$ cat src/rtl/uart_tx_arbiter_if.sv
// Requester-side and uart_tx-side signals of the shared UART TX arbiter.
// The slave modport is the arbiter's view; master is the requesters/serializer view.
interface uart_tx_arbiter_if #(
  parameter int N_REQ = 3
);
  logic [N_REQ-1:0]   req_valid;
  logic [8*N_REQ-1:0] req_data;
  logic [N_REQ-1:0]   req_last;
  logic [N_REQ-1:0]   req_ready;
  logic               tx_start;
  logic [7:0]         tx_data;
  logic               tx_busy;
  logic [N_REQ-1:0]   grant;
  logic               locked;
  logic               timeout_err;

  modport master (
    output req_valid, req_data, req_last, tx_busy,
    input  req_ready, tx_start, tx_data, grant, locked, timeout_err
  );

  modport slave (
    input  req_valid, req_data, req_last, tx_busy,
    output req_ready, tx_start, tx_data, grant, locked, timeout_err
  );
endinterface

$ cat src/rtl/uart_tx_arbiter.sv
// Round-robin arbiter with per-packet locking in front of a single uart_tx.
// Sequences tx_start/tx_busy and pulses timeout_err if busy never rises.
module uart_tx_arbiter #(
  parameter int N_REQ        = 3,
  parameter int BUSY_TIMEOUT = 16
) (
  input  logic             clk,
  input  logic             rst,
  uart_tx_arbiter_if.slave bus
);
  localparam int IDX_W = $clog2(N_REQ);
  localparam int CNT_W = $clog2(BUSY_TIMEOUT);
  localparam logic [CNT_W-1:0] CNT_LAST = CNT_W'(BUSY_TIMEOUT - 1);

  typedef enum logic [1:0] {
    IDLE      = 2'd0,
    LAUNCH    = 2'd1,
    WAIT_BUSY = 2'd2,
    WAIT_DONE = 2'd3
  } state_t;

  state_t           state_r;
  state_t           state_s;
  logic [IDX_W-1:0] rr_ptr_r;
  logic [IDX_W-1:0] owner_r;
  logic [IDX_W-1:0] win_idx_s;
  logic [CNT_W-1:0] cnt_r;
  logic [N_REQ-1:0] grant_r;
  logic [N_REQ-1:0] cand_s;
  logic [N_REQ-1:0] ready_s;
  logic [7:0]       tx_data_r;
  logic [7:0]       win_data_s;
  logic             locked_r;
  logic             last_r;
  logic             tx_start_r;
  logic             timeout_err_r;
  logic             win_found_s;
  logic             win_last_s;
  logic             accept_s;
  logic             release_s;
  logic             timeout_s;
  logic             cnt_clr_s;
  logic             cnt_inc_s;

  function automatic logic [IDX_W-1:0] wrap_idx(input logic [IDX_W-1:0] base, input int offs);
    int sum;
    sum = int'(base) + offs;
    if (sum >= N_REQ) begin
      sum = sum - N_REQ;
    end else begin
      sum = sum;
    end
    return IDX_W'(sum);
  endfunction

  // Eligible requesters and the first of them scanning from rr_ptr
  always_comb begin
    cand_s      = '0;
    win_found_s = 1'b0;
    win_idx_s   = '0;
    if (locked_r) begin
      cand_s[owner_r] = bus.req_valid[owner_r];
    end else begin
      cand_s = bus.req_valid;
    end
    for (int k = 0; k < N_REQ; k++) begin
      if (!win_found_s && cand_s[wrap_idx(rr_ptr_r, k)]) begin
        win_found_s = 1'b1;
        win_idx_s   = wrap_idx(rr_ptr_r, k);
      end else begin
        win_found_s = win_found_s;
      end
    end
  end

  // Winner's byte and last flag, plus the combinational ready handshake
  always_comb begin
    win_data_s = 8'h00;
    win_last_s = 1'b0;
    ready_s    = '0;
    for (int i = 0; i < N_REQ; i++) begin
      if (win_idx_s == IDX_W'(i)) begin
        win_data_s = bus.req_data[8*i +: 8];
        win_last_s = bus.req_last[i];
      end else begin
        win_data_s = win_data_s;
      end
    end
    // A busy serializer in IDLE means a foreign user or a frame not yet visible
    accept_s = (state_r == IDLE) && !rst && !bus.tx_busy && win_found_s;
    if (accept_s) begin
      ready_s[win_idx_s] = 1'b1;
    end else begin
      ready_s = '0;
    end
  end

  // Next-state logic and datapath control strobes
  always_comb begin
    state_s   = state_r;
    release_s = 1'b0;
    timeout_s = 1'b0;
    cnt_clr_s = 1'b0;
    cnt_inc_s = 1'b0;
    case (state_r)
      IDLE: begin
        if (accept_s) begin
          state_s = LAUNCH;
        end else begin
          state_s = IDLE;
        end
      end
      LAUNCH: begin
        state_s   = WAIT_BUSY;
        cnt_clr_s = 1'b1;
      end
      WAIT_BUSY: begin
        if (bus.tx_busy) begin
          state_s = WAIT_DONE;
        end else if (cnt_r == CNT_LAST) begin
          state_s   = IDLE;
          timeout_s = 1'b1;
          release_s = 1'b1;
        end else begin
          cnt_inc_s = 1'b1;
        end
      end
      WAIT_DONE: begin
        if (bus.tx_busy) begin
          state_s = WAIT_DONE;
        end else begin
          state_s   = IDLE;
          release_s = last_r;
        end
      end
      default: begin
        state_s = IDLE;
      end
    endcase
  end

  // FSM state register
  always_ff @(posedge clk) begin
    if (rst) begin
      state_r <= IDLE;
    end else begin
      state_r <= state_s;
    end
  end

  // Ownership, round-robin pointer, captured byte and registered outputs
  always_ff @(posedge clk) begin
    if (rst) begin
      rr_ptr_r      <= '0;
      owner_r       <= '0;
      grant_r       <= '0;
      locked_r      <= 1'b0;
      last_r        <= 1'b0;
      tx_data_r     <= 8'h00;
      tx_start_r    <= 1'b0;
      timeout_err_r <= 1'b0;
      cnt_r         <= '0;
    end else begin
      tx_start_r    <= accept_s;
      timeout_err_r <= timeout_s;
      if (accept_s) begin
        tx_data_r <= win_data_s;
        last_r    <= win_last_s;
        owner_r   <= win_idx_s;
        grant_r   <= ready_s;
        locked_r  <= !win_last_s;
      end else if (release_s) begin
        grant_r  <= '0;
        locked_r <= 1'b0;
        rr_ptr_r <= wrap_idx(owner_r, 1);
      end
      if (cnt_clr_s) begin
        cnt_r <= '0;
      end else if (cnt_inc_s) begin
        cnt_r <= cnt_r + CNT_W'(1);
      end
    end
  end

  assign bus.req_ready   = ready_s;
  assign bus.tx_start    = tx_start_r;
  assign bus.tx_data     = tx_data_r;
  assign bus.grant       = grant_r;
  assign bus.locked      = locked_r;
  assign bus.timeout_err = timeout_err_r;
endmodule

$ cat src/flat_wrapper.sv
// flat-port wrapper written by rule: the top's interface ports become plain ports
module uart_tx_arbiter_flat 
#(
  parameter int N_REQ        = 3,
  parameter int BUSY_TIMEOUT = 16
)
  (clk, rst, bus_req_valid, bus_req_data, bus_req_last, bus_tx_busy, bus_req_ready, bus_tx_start, bus_tx_data, bus_grant, bus_locked, bus_timeout_err);
  uart_tx_arbiter_if #(.N_REQ(N_REQ)) bus_i ();
  input  logic clk;
  input  logic rst;
  input wire logic [$bits(bus_i.req_valid)-1:0] bus_req_valid;
  input wire logic [$bits(bus_i.req_data)-1:0] bus_req_data;
  input wire logic [$bits(bus_i.req_last)-1:0] bus_req_last;
  input wire logic [$bits(bus_i.tx_busy)-1:0] bus_tx_busy;
  output wire logic [$bits(bus_i.req_ready)-1:0] bus_req_ready;
  output wire logic [$bits(bus_i.tx_start)-1:0] bus_tx_start;
  output wire logic [$bits(bus_i.tx_data)-1:0] bus_tx_data;
  output wire logic [$bits(bus_i.grant)-1:0] bus_grant;
  output wire logic [$bits(bus_i.locked)-1:0] bus_locked;
  output wire logic [$bits(bus_i.timeout_err)-1:0] bus_timeout_err;
  assign bus_i.req_valid = bus_req_valid;
  assign bus_i.req_data = bus_req_data;
  assign bus_i.req_last = bus_req_last;
  assign bus_i.tx_busy = bus_tx_busy;
  assign bus_req_ready = bus_i.req_ready;
  assign bus_tx_start = bus_i.tx_start;
  assign bus_tx_data = bus_i.tx_data;
  assign bus_grant = bus_i.grant;
  assign bus_locked = bus_i.locked;
  assign bus_timeout_err = bus_i.timeout_err;
  uart_tx_arbiter #(.N_REQ(N_REQ), .BUSY_TIMEOUT(BUSY_TIMEOUT)) u_core (.clk(clk), .rst(rst), .bus(bus_i));
endmodule
$ cat config.mk
export PLATFORM = ihp-sg13g2
export DESIGN_NAME = uart_tx_arbiter_flat
export DESIGN_NICKNAME = d
export VERILOG_FILES = /design/src/rtl/uart_tx_arbiter_if.sv /design/src/rtl/uart_tx_arbiter.sv /design/src/flat_wrapper.sv
export SDC_FILE = /design/constraint.sdc
export NUM_CORES = 1
export LEC_CHECK = 0
export ABC_AREA = 1
export BUFFER_PORTS_ARGS = -buffer_cell sg13g2_buf_4
export CAP_MARGIN = 20
export CORE_UTILIZATION = 52
export CTS_CLUSTER_SIZE = 4
export DETAILED_ROUTE_END_ITERATION = 10
export GPL_ROUTABILITY_DRIVEN = 0
export PLACE_DENSITY = 0.85
export SYNTH_ARGS = -nofsm -noshare
export SYNTH_HDL_FRONTEND = slang
export SYNTH_SLANG_ARGS = --single-unit
$ cat constraint.sdc
create_clock -name clk -period 1.65 [get_ports clk]
set_input_delay 0.2475 -clock clk [delete_from_list [all_inputs] [get_ports clk]]
set_output_delay 0.2475 -clock clk [all_outputs]
set_load 0.1 [all_outputs]
## Yosys cells after proc, flatten, opt, wreduce, memory -nomap -nowiden

Cells that the tools add are included.

- Bits in registers: 25
- Bits of input ports: 33
- Output and inout bits: 17
- Logic and storage cells: 104

- Add/sub/neg operators: 8
- $lt $le $gt $ge: 11
- Eq/ne operators: 7
- Multiplexer cells: 47
- Bitwise gates (word level): 3
- Reduce and logical (&&, ||, !) cells: 18

Operator list:

| kind | count |
|---|---|
| 2-to-1 mux 8 bit | 3 |
| 2-to-1 mux 1 bit | 22 |
| 2-to-1 mux 2 bit | 10 |
| < comparator 2 x 3 -> 1 bit (second input constant) | 5 |
| 2-to-1 mux 3 bit | 4 |
| greater-or-equal comparator 3 x 2 -> 1 bit (second input constant) | 3 |
| binary-select mux 1 bit (select 2 bit) | 4 |
| case mux 2 bit (4 select lines) | 1 |
| logical AND 1 bit | 7 |
| adder 2 x 1 -> 3 bit (second input constant) | 2 |
| == test 2 bit (second input constant) | 3 |
| subtractor 2 x 1 -> 2 bit (second input constant) | 3 |
| zero test 1 bit | 5 |
| adder 4 x 1 -> 4 bit (second input constant) | 1 |
| demux 1 bit (select 2 bit) | 2 |
| == test 2 x 1 -> 1 bit (second input constant) | 2 |
| == test 4 bit (second input constant) | 1 |
| greater-or-equal comparator 2 x 1 -> 1 bit (second input constant) | 2 |
| zero test 2 bit | 2 |
| OR reduction 2 bit | 2 |
| adder 2 x 2 -> 3 bit (second input constant) | 1 |
| bitwise AND 3 bit | 1 |
| inequality test 3 x 2 -> 1 bit (second input constant) | 1 |
| greater-or-equal comparator 2 bit (second input constant) | 1 |
| other kinds (5) | 6 |

## Logic depth before layout (Yosys ltp)

Gate-level depths: netlist of the first run.

- Word-level depth: 21
- Gate-level depth with buffers: 16
- Gate-level depth less buffers: 16

## Worst setup path before layout of the first run

Ideal clock, no wire load.

- Path type: reg-to-reg
- Start: register u_core.locked_r, in the netlist u_core.bus.locked
- End: register u_core.grant_r[2], in the netlist u_core.bus.grant[2]
- Library setup time: 0.126 ns
- Arrival: 2.110 ns
- Data required time: 1.524 ns
- Path slack: -0.586 ns
- Cell stages (with the launch flop): 11
- Buffers on the path: 1
- Clock period less this slack: 2.236 ns
- Cells stage by stage: dfrbpq_1 -> a21oi_1 -> a22oi_1 -> o21ai_1 -> inv_1 -> a21oi_2 -> inv_2 -> buf_2 -> nor2_1 -> inv_1 -> a21oi_1

- Longest elaborated chain between the ends: 16
- Elaborated cells on any way between the ends: 26
- Those cells by class: order compare (2); mux (17); reduce/logical (7)

Ends and longest elaborated chain:

| item | RTL line | RTL |
|---|---|---|
| start, declared | uart_tx_arbiter.sv:33 | `logic locked_r;` |
| start signal, assigned | uart_tx_arbiter.sv:171 | `locked_r <= !win_last_s;` |
| 2-to-1 mux 3 bit (*) | uart_tx_arbiter.sv:61 | `if (locked_r) begin` |
| binary-select mux 1 bit (select 2 bit) | uart_tx_arbiter.sv:67 | `if (!win_found_s && cand_s[wrap_idx(rr_ptr_r, k)]) begin` |
| 2-to-1 mux 1 bit (implied by the code) | uart_tx_arbiter.sv:67 |  |
| 2-to-1 mux 1 bit | uart_tx_arbiter.sv:67 |  |
| zero test 1 bit | uart_tx_arbiter.sv:67 |  |
| logical AND 1 bit | uart_tx_arbiter.sv:67 |  |
| 2-to-1 mux 1 bit | uart_tx_arbiter.sv:67 |  |
| zero test 1 bit | uart_tx_arbiter.sv:67 |  |
| logical AND 1 bit | uart_tx_arbiter.sv:67 |  |
| 2-to-1 mux 2 bit | uart_tx_arbiter.sv:67 |  |
| < comparator 2 x 3 -> 1 bit (implied by the code) or greater-or-equal comparator 2 x 1 -> 1 bit (tied branches) | uart_tx_arbiter.sv:92 | `ready_s[win_idx_s] = 1'b1;` |
| logical AND 1 bit (implied by the code) | uart_tx_arbiter.sv:92 |  |
| 2-to-1 mux 1 bit (implied by the code) | uart_tx_arbiter.sv:92 |  |
| demux 1 bit (select 2 bit) | uart_tx_arbiter.sv:92 |  |
| 2-to-1 mux 3 bit (*) | uart_tx_arbiter.sv:91 | `if (accept_s) begin` |
| net bus_req_ready[2] | flat_wrapper.sv:15 | `output wire logic [$bits(bus_i.req_ready)-1:0] bus_req_ready;` |
| 2-to-1 mux 3 bit (*) | uart_tx_arbiter.sv:166 | `if (accept_s) begin` |
| end signal, assigned | uart_tx_arbiter.sv:170 | `grant_r <= ready_s;` |
| end, declared | uart_tx_arbiter.sv:28 | `logic [N_REQ-1:0] grant_r;` |

The timed path passes the listed nets; every way through them passes the cells marked *. The select of a mux whose other input is x is not followed.
A chain may end at the register's enable or synchronous reset.

## Worst setup path after layout of the first run

- Start: register u_core.owner_r[1]
- End: output bus_req_ready[0]

- Longest elaborated chain between the ends: 20
- Elaborated cells on any way between the ends: 32
- Those cells by class: order compare (4); mux (20); bitwise (1); reduce/logical (7)

Ends and longest elaborated chain:

| item | RTL line | RTL |
|---|---|---|
| start, declared | uart_tx_arbiter.sv:25 | `logic [IDX_W-1:0] owner_r;` |
| start signal, assigned | uart_tx_arbiter.sv:169 | `owner_r <= win_idx_s;` |
| < comparator 2 x 3 -> 1 bit (implied by the code) or greater-or-equal comparator 2 x 1 -> 1 bit (tied branches) | uart_tx_arbiter.sv:62 | `cand_s[owner_r] = bus.req_valid[owner_r];` |
| logical AND 1 bit (implied by the code) | uart_tx_arbiter.sv:62 |  |
| 2-to-1 mux 1 bit (implied by the code) | uart_tx_arbiter.sv:62 |  |
| demux 1 bit (select 2 bit) | uart_tx_arbiter.sv:62 |  |
| bitwise AND 3 bit (no line) (*) | - |  |
| 2-to-1 mux 3 bit (*) | uart_tx_arbiter.sv:61 |  |
| binary-select mux 1 bit (select 2 bit) | uart_tx_arbiter.sv:67 |  |
| 2-to-1 mux 1 bit (implied by the code) | uart_tx_arbiter.sv:67 |  |
| (+4 left out) | - |  |
| zero test 1 bit | uart_tx_arbiter.sv:67 |  |
| logical AND 1 bit | uart_tx_arbiter.sv:67 |  |
| 2-to-1 mux 2 bit | uart_tx_arbiter.sv:67 |  |
| < comparator 2 x 3 -> 1 bit (implied by the code) or greater-or-equal comparator 2 x 1 -> 1 bit (tied branches) | uart_tx_arbiter.sv:92 |  |
| logical AND 1 bit (implied by the code) | uart_tx_arbiter.sv:92 |  |
| 2-to-1 mux 1 bit (implied by the code) | uart_tx_arbiter.sv:92 |  |
| demux 1 bit (select 2 bit) | uart_tx_arbiter.sv:92 |  |
| 2-to-1 mux 3 bit (*) | uart_tx_arbiter.sv:91 |  |
| end, declared | flat_wrapper.sv:15 |  |

Mark *: on every way between the ends. The rest lies on a longest branch, timed or not. The select of a mux whose other input is x is not followed.

==> flow_metrics.py, run 1 <==
metrics = {
    "sta": {
        "rsz0062_at_grt": "yes",
        "fin_setup_tns_ns": -0.0657,
        "drv_fanout": 0,
        "tightestPinTransition_ns": 0.280,
        "setup_violations": 3,
        "slew_viol_final": 0,
        "min_period_ns": 1.70,
        "fin_ws_ns": -0.0546,
        "fmax_ghz": 0.587,
        "hold_viol": 0,
        "finClkSkew_ns": 0.00415,
        "max_slew_margin_pct": 88.8,
        "finalCritPeriodShare_pct": 103,
    },
    "synth": {
        "syn_area_sq_um": 2720,
        "synth-seq-cells": 25,
        "yosysTopAreaCellShare_pct": 45.0,
        "ys_seq_area_share_pct": 45.0,
        "synth_top_cells_by_count": "nand2_1 (42), dfrbpq_1 (25), inv_1 (25), nand3_1 (25), a21oi_1 (21)",
        "yosys_warnings": 1,
        "synthCells": 207,
        "synth_area_per_cell_sq_um": 13.1,
        "synth-main-ff-cell": "dfrbpq_1",
        "synth_top_cell_by_area": "dfrbpq_1",
        "synth.distinct_cells": 22,
        "yosys-top-cells-area": "dfrbpq_1 (45%), nand2_1 (11%), nand3_1 (8.3%), a21oi_1 (7.0%), inv_1 (5.0%)",
        "yosysMostFrequentCell": "nand2_1",
    },
    "floorplan": {
        "io_pins": 50,
        "die_area_sq_um": 11500,
        "initial_utilization_pct": 55.5,
        "die_x_um": 107,
        "num_rows": 18,
        "n_tap_cell": 0,
        "core_sq_um": 4900,
        "fp.dieH_um": 107,
    },
    "drt": {
        "wl_metal3_um": 2690,
        "drtIter0Drc": 88,
        "vias": 1716,
        "via_per_inst": 5.33,
        "wl_metal2_um": 3440,
        "wl_per_cell_um": 20.7,
        "ant_nets": 0,
        "routed-wl-metal4_um": 527,
        "totalWireLength_um": 6670,
        "dr.pass1.iters": 4,
        "route.detailed.drc": 0,
    },
    "grt": {
        "first_global_vias": 1612,
        "grt_first_pass_wirelength_um": 9360,
        "grt_max_degree": 9,
        "antenna_found_initial": 0,
        "grt_remaining_overflow": 0,
        "track_usage_pct": 7.53,
    },
    "run_status": {
        "violations": "negative setup slack",
        "status": "complete, but fails checks",
    },
    "critical_path": {
        "worstPathArrival_ns": 1.46,
        "crit_path_end_kind": "output pin",
        "start_kind": "flop",
        "cp.required_ns": 1.40,
        "r2r_cells": 16,
        "path_max_fanout": 5,
        "path_class": "reg2out",
    },
    "run": {
        "drv_cap": 0,
    },
    "final_layout": {
        "drive_gt1_share_pct": 31.1,
        "syn2layout_area_growth_pct": 51.5,
        "final_cells": 322,
        "finalCoreUtilization_pct": 84.1,
        "stdcell_area_sq_um": 4120,
        "fin_nets": 354,
        "diodes": 0,
    },
    "clock_network": {
        "tritoncts": "built",
        "clock_sinks": 25,
        "clk_latency_ns": 0.20,
        "clockBufferDepth": 2,
        "cts_hold_buf": 0,
        "cts_buffers": 5,
        "htreeDepth": 2,
        "cts_root_buf": "buf_4",
        "worst_setup_hold_path_clk_slew_ns": 0.05,
    },
    "place": {
        "numPortBuffers": 49,
        "dp_hpwl_um": 4800,
        "placed_area_sq_um": 3700,
        "dp.cells": 289,
    },
    "pwr": {
        "powerDensity_nw_per_um2": 346,
        "worst_ir_drop_vdd_v": 0.00421,
        "total_power_uw": 1430,
        "p_leak_uw": 0.0851,
    },
    "worst_hold_path": {
        "whs_path_depth": 2,
        "hold_class": "in2reg",
    },
}
worst paths after layout:
| path | start | to | slack [ns] |
|---|---|---|---|
| setup / recovery | u_core.owner_r[1]$_SDFFE_PP0P_ | bus_req_ready[0] | -0.05 |
| hold reg to reg | u_core.cnt_r[3]$_SDFFE_PP0P_ | u_core.bus.timeout_err$_SDFF_PP0_ | 0.31 |
| hold / removal | rst | u_core.bus.grant[0]$_SDFFE_PP0P_ | 0.19 |
| setup reg to reg | u_core.owner_r[1]$_SDFFE_PP0P_ | u_core.bus.tx_data[3]$_SDFFE_PP0P_ | 0.02 |
placed cells by master, fill, tap and decap left out, drive strengths merged:
cell type	count
buf	92
o21ai	7
nor2b	13
nand3	25
a21oi	22
inv	31
nand2b	2
dfrbpq	25
nor2	22
tiehi	25
a22oi	3
nand2	48
nand4	2
nor3	5
critical path, stage by stage (launching register included):
cell,delay (ns)
dfrbpq_2,0.22
nor2_2,0.07
nand2_1,0.05
nand2_1,0.05
nand2_2,0.05
nand2_2,0.05
nand2_2,0.05
o21ai_1,0.15
buf_2,0.13
buf_1,0.08
nand3_1,0.11
nand2_2,0.07
nor3_2,0.06
buf_8,0.11
kinds of logic after synthesis:
| kind of cell | after synthesis | synth area share [%] |
|---|---|---|
| DFF | 25 | 45.0 |
| and+or+nand+nor | 117 | 36.5 |
| buffers and inverters | 32 | 7.14 |
| AOI/OAI and AO/OA | 32 | 11.1 |
| other | 1 | 0.267 |
stage by stage:
stage                     setup WS, ns  hold WS (ns)
final                          -0.0546         0.187
after global routing            -0.172         0.178
after CTS                      0.00102         0.180
after detailed placement       0.00502         0.291
after global placement          0.0774         0.283
after floorplan                 -0.289         0.272
where the power goes:
part | switching [uW] | internal, uW
combinational | 181 | 123
clock | 136 | 118
sequential | 13.2 | 856
total | 330 | 1100
timing repair:
action                                 4_1_cts  5_1_grt
setup buffers                                9       21
setup endpoints to repair                    3       16
endpoints found under the hold margin        0        0
resized for setup                            8       22
pin swaps                                    3       11
routing by layer:
layer   vias to the layer above  global-route usage [%]  part of all wire (%)
Metal5                        -                       0                  0.28
Metal4                        2                   0.170                   7.9
Metal3                       73                    11.7                    40
Metal2                      753                    19.2                    52
Metal1                      888                       -                     -
state kept, by name (all words and copies together), names as in the netlist:
signal,cells
u_core.last_r,1
u_core.owner_r,2
u_core.rr_ptr_r,2
u_core.bus.timeout_err,1
u_core.cnt_r,4
u_core.bus.grant,3
u_core.bus.locked,1
u_core.bus.tx_start,1
u_core.bus.tx_data,8
u_core.state_r,2
final cells by class:
type | count | area [sq um]
flip-flops and latches | 25 | 1230
clock buffers | 5 | 72.6
clock inverters | 3 | 16.3
fillers | 185 | 778
tie cells | 25 | 181
multi-input cells | 149 | 1330
repair buffers | 87 | 1100
inverters | 28 | 183
Power figures use the tool's default switching activity.
==> inputs of run 2 (changes only) <==
--- a/config.mk
+++ b/config.mk
@@ -13,6 +13,7 @@
 export DETAILED_ROUTE_END_ITERATION = 10
 export GPL_ROUTABILITY_DRIVEN = 0
 export PLACE_DENSITY = 0.85
+export SKIP_CTS_REPAIR_TIMING = 1
 export SYNTH_ARGS = -nofsm -noshare
 export SYNTH_HDL_FRONTEND = slang
 export SYNTH_SLANG_ARGS = --single-unit
==> flow_metrics.py, run 2 (synthesized netlist as in run 1, its figures left out) <==
metrics = {
    "run_status": {
        "status": "complete, but fails checks",
        "violations": "negative setup slack",
    },
    "floorplan": {
        "fp.dieH_um": 107,
        "die_area_sq_um": 11500,
        "initial_utilization_pct": 55.5,
        "io_pins": 50,
        "core_sq_um": 4900,
        "die_x_um": 107,
        "num_rows": 18,
        "n_tap_cell": 0,
    },
    "grt": {
        "antenna_found_initial": 0,
        "grt_util_metal4_pct": 0.383,
        "grt_first_pass_wirelength_um": 9000,
        "track_usage_pct": 7.26,
        "grt_remaining_overflow": 0,
        "grt.metal3_usage_pct": 11.3,
        "grt_max_degree": 9,
        "gr-max-usage-layer": "Metal2",
        "use_metal2_pct": 18.3,
        "first_global_vias": 1557,
    },
    "clock_network": {
        "htreeDepth": 2,
        "clk_latency_ns": 0.20,
        "clockBufferDepth": 2,
        "tritoncts": "built",
        "clock_sinks": 25,
        "worst_setup_hold_path_clk_slew_ns": 0.05,
        "cts_root_buf": "buf_4",
        "cts_buffers": 5,
    },
    "sta": {
        "slew_viol_final": 0,
        "max_slew_margin_pct": 88.9,
        "finClkSkew_ns": 0.00370,
        "setup_violations": 4,
        "hold_viol": 0,
        "rsz0062_at_grt": "yes",
        "finalCritPeriodShare_pct": 105,
        "min_period_ns": 1.73,
        "tightestPinTransition_ns": 0.279,
        "fmax_ghz": 0.576,
        "drv_fanout": 0,
        "fin_ws_ns": -0.0846,
    },
    "final_layout": {
        "syn2layout_area_growth_pct": 48.9,
        "fin_nets": 351,
        "drive_gt1_share_pct": 29.5,
        "finalCoreUtilization_pct": 82.7,
        "diodes": 0,
        "layout_commonest_cell": "buf_4",
        "final_cells": 319,
        "largest_reg_flops": 8,
        "multi_input_area_sq_um": 1320,
        "layout_common_cells": "buf_4 (52), nand2_1 (39), buf_1 (27)",
        "stdcell_area_sq_um": 4050,
        "regArea_sq_um": 1230,
        "fillerInstances": 199,
    },
    "critical_path": {
        "r2r-end": "u_core.bus.tx_data[5]$_SDFFE_PP0P_",
        "worstSetupEndpoint": "bus_req_ready[0]",
        "r2r_cells": 15,
        "rrSetupSlack_ns": -0.01,
        "critPathLaunch": "u_core.rr_ptr_r[1]$_SDFFE_PP0P_",
        "worstPathArrival_ns": 1.49,
        "cp.required_ns": 1.40,
        "r2r-start": "u_core.rr_ptr_r[1]$_SDFFE_PP0P_",
        "start_kind": "flop",
        "crit_path_end_kind": "output pin",
        "path_max_fanout": 5,
        "path_class": "reg2out",
    },
    "pwr": {
        "powerDensity_nw_per_um2": 350,
        "p_leak_uw": 0.0852,
        "total_power_uw": 1420,
        "worst_ir_drop_vdd_v": 0.00624,
    },
    "drt": {
        "wl_per_cell_um": 19.8,
        "drtIter0Drc": 111,
        "routed-wl-metal4_um": 189,
        "wl_metal2_um": 3480,
        "via_per_inst": 5.23,
        "vias": 1667,
        "dr.pass1.iters": 4,
        "ant_nets": 0,
        "totalWireLength_um": 6330,
        "wl_metal3_um": 2660,
        "route.detailed.drc": 0,
    },
    "place": {
        "numPortBuffers": 49,
        "dp.cells": 289,
        "dp_hpwl_um": 4800,
        "placed_area_sq_um": 3700,
    },
    "worst_hold_path": {
        "hold_class": "in2reg",
    },
    "run": {
        "drv_cap": 0,
    },
}
run 2: stage by stage:
| step | hold WS, ns | TNS (ns) | setup WS [ns] |
|---|---|---|---|
| global route | 0.178 | -2.11 | -0.247 |
| detailed placement | 0.291 | 0 | 0.00502 |
| finish | 0.186 | -0.147 | -0.0846 |
| CTS | 0.180 | -0.383 | -0.165 |
| global placement | 0.283 | 0 | 0.0774 |
| floorplan | 0.272 | -2.67 | -0.289 |
run 2: worst min path at each step:
stage                                                    to                         start  cells after the start  slack [ns]
after floorplan           u_core.bus.timeout_err$_SDFF_PP0_  u_core.cnt_r[3]$_SDFFE_PP0P_                      2        0.27
after global placement    u_core.bus.timeout_err$_SDFF_PP0_  u_core.cnt_r[3]$_SDFFE_PP0P_                      2        0.28
after detailed placement  u_core.bus.timeout_err$_SDFF_PP0_  u_core.cnt_r[3]$_SDFFE_PP0P_                      2        0.29
after CTS                  u_core.bus.grant[0]$_SDFFE_PP0P_                           rst                      2        0.18
after global routing       u_core.bus.grant[0]$_SDFFE_PP0P_                           rst                      2        0.18
final                      u_core.bus.grant[0]$_SDFFE_PP0P_                           rst                      2        0.19
run 2: where the power goes:
part           internal (uW)  switching [uW]
Combinational            118             176
Sequential               856            13.3
Clock                    118             134
Total                   1090             324
run 2: area by class of cell:
type | instances | area share [%]
Clock inverter | 3 | 0.403
Inverter | 28 | 4.21
Sequential cell | 25 | 30.4
Timing Repair Buffer | 84 | 26.1
Multi-Input combinational cell | 149 | 32.6
Clock buffer | 5 | 1.79
Tie cell | 25 | 4.48
run 2: layer usage:
metal	vias up	part of all wire, %
Metal1	881	-
Metal2	739	55
Metal3	47	42
Metal4	0	3.0
Metal5	-	0
run 2: worst max-delay path, cell delays in order, from the launching register on:
cell      delay [ns]
dfrbpq_1        0.21
inv_1           0.07
nor2_2          0.09
buf_1           0.13
inv_1           0.06
o21ai_1         0.17
inv_1           0.08
a21oi_2         0.13
inv_4           0.06
nor3_2          0.14
buf_8           0.15
==> inputs of run 3 (changes only) <==
--- a/config.mk
+++ b/config.mk
@@ -17,3 +17,4 @@
 export SYNTH_ARGS = -nofsm -noshare
 export SYNTH_HDL_FRONTEND = slang
 export SYNTH_SLANG_ARGS = --single-unit
+export TNS_END_PERCENT = 30
==> flow_metrics.py, run 3 (synthesized netlist as in run 1, its figures left out) <==
metrics = {
    "pwr": {
        "p_comb_share_pct": 20.6,
        "p_int_uw": 1090,
        "clockPowerShare_pct": 17.8,
        "p_leak_uw": 0.0833,
        "seq_power_share_pct": 61.6,
        "switchingPower_uw": 321,
        "worst_ir_drop_vdd_v": 0.00420,
        "swShare_pct": 22.8,
        "powerDensity_nw_per_um2": 345,
    },
    "critical_path": {
        "crit_path_end_kind": "output pin",
        "start_kind": "flop",
        "worstPathArrival_ns": 1.52,
        "cp.required_ns": 1.40,
        "path_max_fanout": 4,
        "slowest_delay_ns": 0.21,
        "slowest_stage": "dfrbpq_2",
        "crit_chain": "buf_1 > nand2b_1 > nand2_1 > nand3_1 > nand2_2 > nor3_1 > nor2b_1 > nand2_2 > buf_1 > nor3_2 > buf_8",
        "path_class": "reg2out",
    },
    "sta": {
        "setup_violations": 3,
        "drv_fanout": 0,
        "max_slew_margin_pct": 88.9,
        "hold_viol": 0,
        "finClkSkew_ns": 0.00697,
        "fmax_ghz": 0.565,
        "fin_setup_tns_ns": -0.223,
        "rsz0062_at_grt": "yes",
        "min_period_ns": 1.77,
        "fin_ws_ns": -0.121,
        "slew_viol_final": 0,
        "tightestPinTransition_ns": 0.278,
        "holdWs_ns": 0.198,
        "finalCritPeriodShare_pct": 107,
    },
    "drt": {
        "wl_metal3_um": 2530,
        "ant_nets": 0,
        "routed-wl-metal4_um": 247,
        "wl_per_cell_um": 19.9,
        "via_per_inst": 5.21,
        "drtIter0Drc": 84,
        "wl_metal2_um": 3640,
        "totalWireLength_um": 6420,
        "vias": 1683,
        "route.detailed.drc": 0,
        "dr.pass1.iters": 4,
    },
    "final_layout": {
        "syn2layout_area_growth_pct": 49.9,
        "final_cells": 323,
        "layout_common_cells": "buf_4 (52), nand2_1 (36), buf_1 (32)",
        "regArea_sq_um": 1230,
        "layout_commonest_cell": "buf_4",
        "fin_nets": 355,
        "finalCoreUtilization_pct": 83.2,
        "largest_reg_flops": 8,
        "diodes": 0,
        "fillerInstances": 201,
        "drive_gt1_share_pct": 31.0,
        "multi_input_area_sq_um": 1340,
    },
    "clock_network": {
        "cts_buffers": 5,
        "clk_latency_ns": 0.20,
        "clockBufferDepth": 2,
        "clock_sinks": 25,
        "worst_setup_hold_path_clk_slew_ns": 0.05,
        "tritoncts": "built",
        "cts_root_buf": "buf_4",
        "htreeDepth": 2,
    },
    "worst_hold_path": {
        "hold_class": "in2reg",
    },
    "place": {
        "dp_hpwl_um": 4830,
        "dp.cells": 289,
        "numPortBuffers": 49,
    },
    "run": {
        "drv_cap": 0,
    },
    "floorplan": {
        "fp.dieH_um": 107,
        "core_sq_um": 4900,
        "initial_utilization_pct": 55.5,
        "num_rows": 18,
        "die_area_sq_um": 11500,
        "die_x_um": 107,
        "n_tap_cell": 0,
        "io_pins": 50,
    },
    "grt": {
        "track_usage_pct": 7.16,
        "grt_max_degree": 9,
        "first_global_vias": 1495,
        "grt_remaining_overflow": 0,
        "antenna_found_initial": 0,
        "grt_first_pass_wirelength_um": 8880,
    },
    "run_status": {
        "violations": "negative setup slack",
        "status": "complete, but fails checks",
    },
}
==> run 3: cell types whose count changed in the layout (fill, tap and decap cells not counted), moves of 2 or more <==
cell / change
buf_1: +5
buf_2: +2
nand2_2: +3
buf_8: -4
nand2_1: -3
==> run 3: layout make-up <==
class | instances | share of cell area, %
repair buffers | 88 | 26.0
inverters | 28 | 4.23
flip-flops and latches | 25 | 30.3
clock inverters | 3 | 0.401
clock buffers | 5 | 1.78
tie cells | 25 | 4.45
multi-input cells | 149 | 32.8
==> run 3: metrics by stage <==
step	setup WS, ns	instance area [sq um]	power, uW
2_1_floorplan	-0.289	2920	1040
3_5_place_dp	0.00100	3700	1140
4_1_cts	-0.212	3790	1390
6_report	-0.121	4080	1410
5_1_grt	-0.214	4080	1460
3_3_place_gp	0.0457	3700	1140
==> run 3: worst max-delay path, delay by kind of cell (launching register included) <==
kind / cells / cell delay, ns
AND/OR/NAND/NOR: 8 / 0.78
flip-flops: 1 / 0.21
buffers and inverters: 3 / 0.32
==> run 3: final timing paths <==
kind	start	to	slack, ns	cells past startpoint
setup reg to reg	u_core.owner_r[0]$_SDFFE_PP0P_	u_core.bus.tx_data[2]$_SDFFE_PP0P_	0.02	15
setup / recovery	u_core.owner_r[0]$_SDFFE_PP0P_	bus_req_ready[0]	-0.12	11
hold reg to reg	u_core.cnt_r[3]$_SDFFE_PP0P_	u_core.bus.timeout_err$_SDFF_PP0_	0.31	2
hold / removal	rst	u_core.bus.grant[0]$_SDFFE_PP0P_	0.20	2
==> run 3: metal layers <==
| layer | GRT usage [%] | share of wire [%] |
|---|---|---|
| Metal5 | 0 | 0 |
| Metal4 | 0 | 3.8 |
| Metal3 | 11.3 | 39 |
| Metal2 | 18.2 | 57 |
==> run 3: power by group through the flow <==
stage,Sequential [uW],Clock (uW),Combinational [uW]
final,867,250,290
after global routing,868,281,310
after CTS,867,257,263
after detailed placement,879,0,262
after global placement,879,0,259
after floorplan,944,0,100
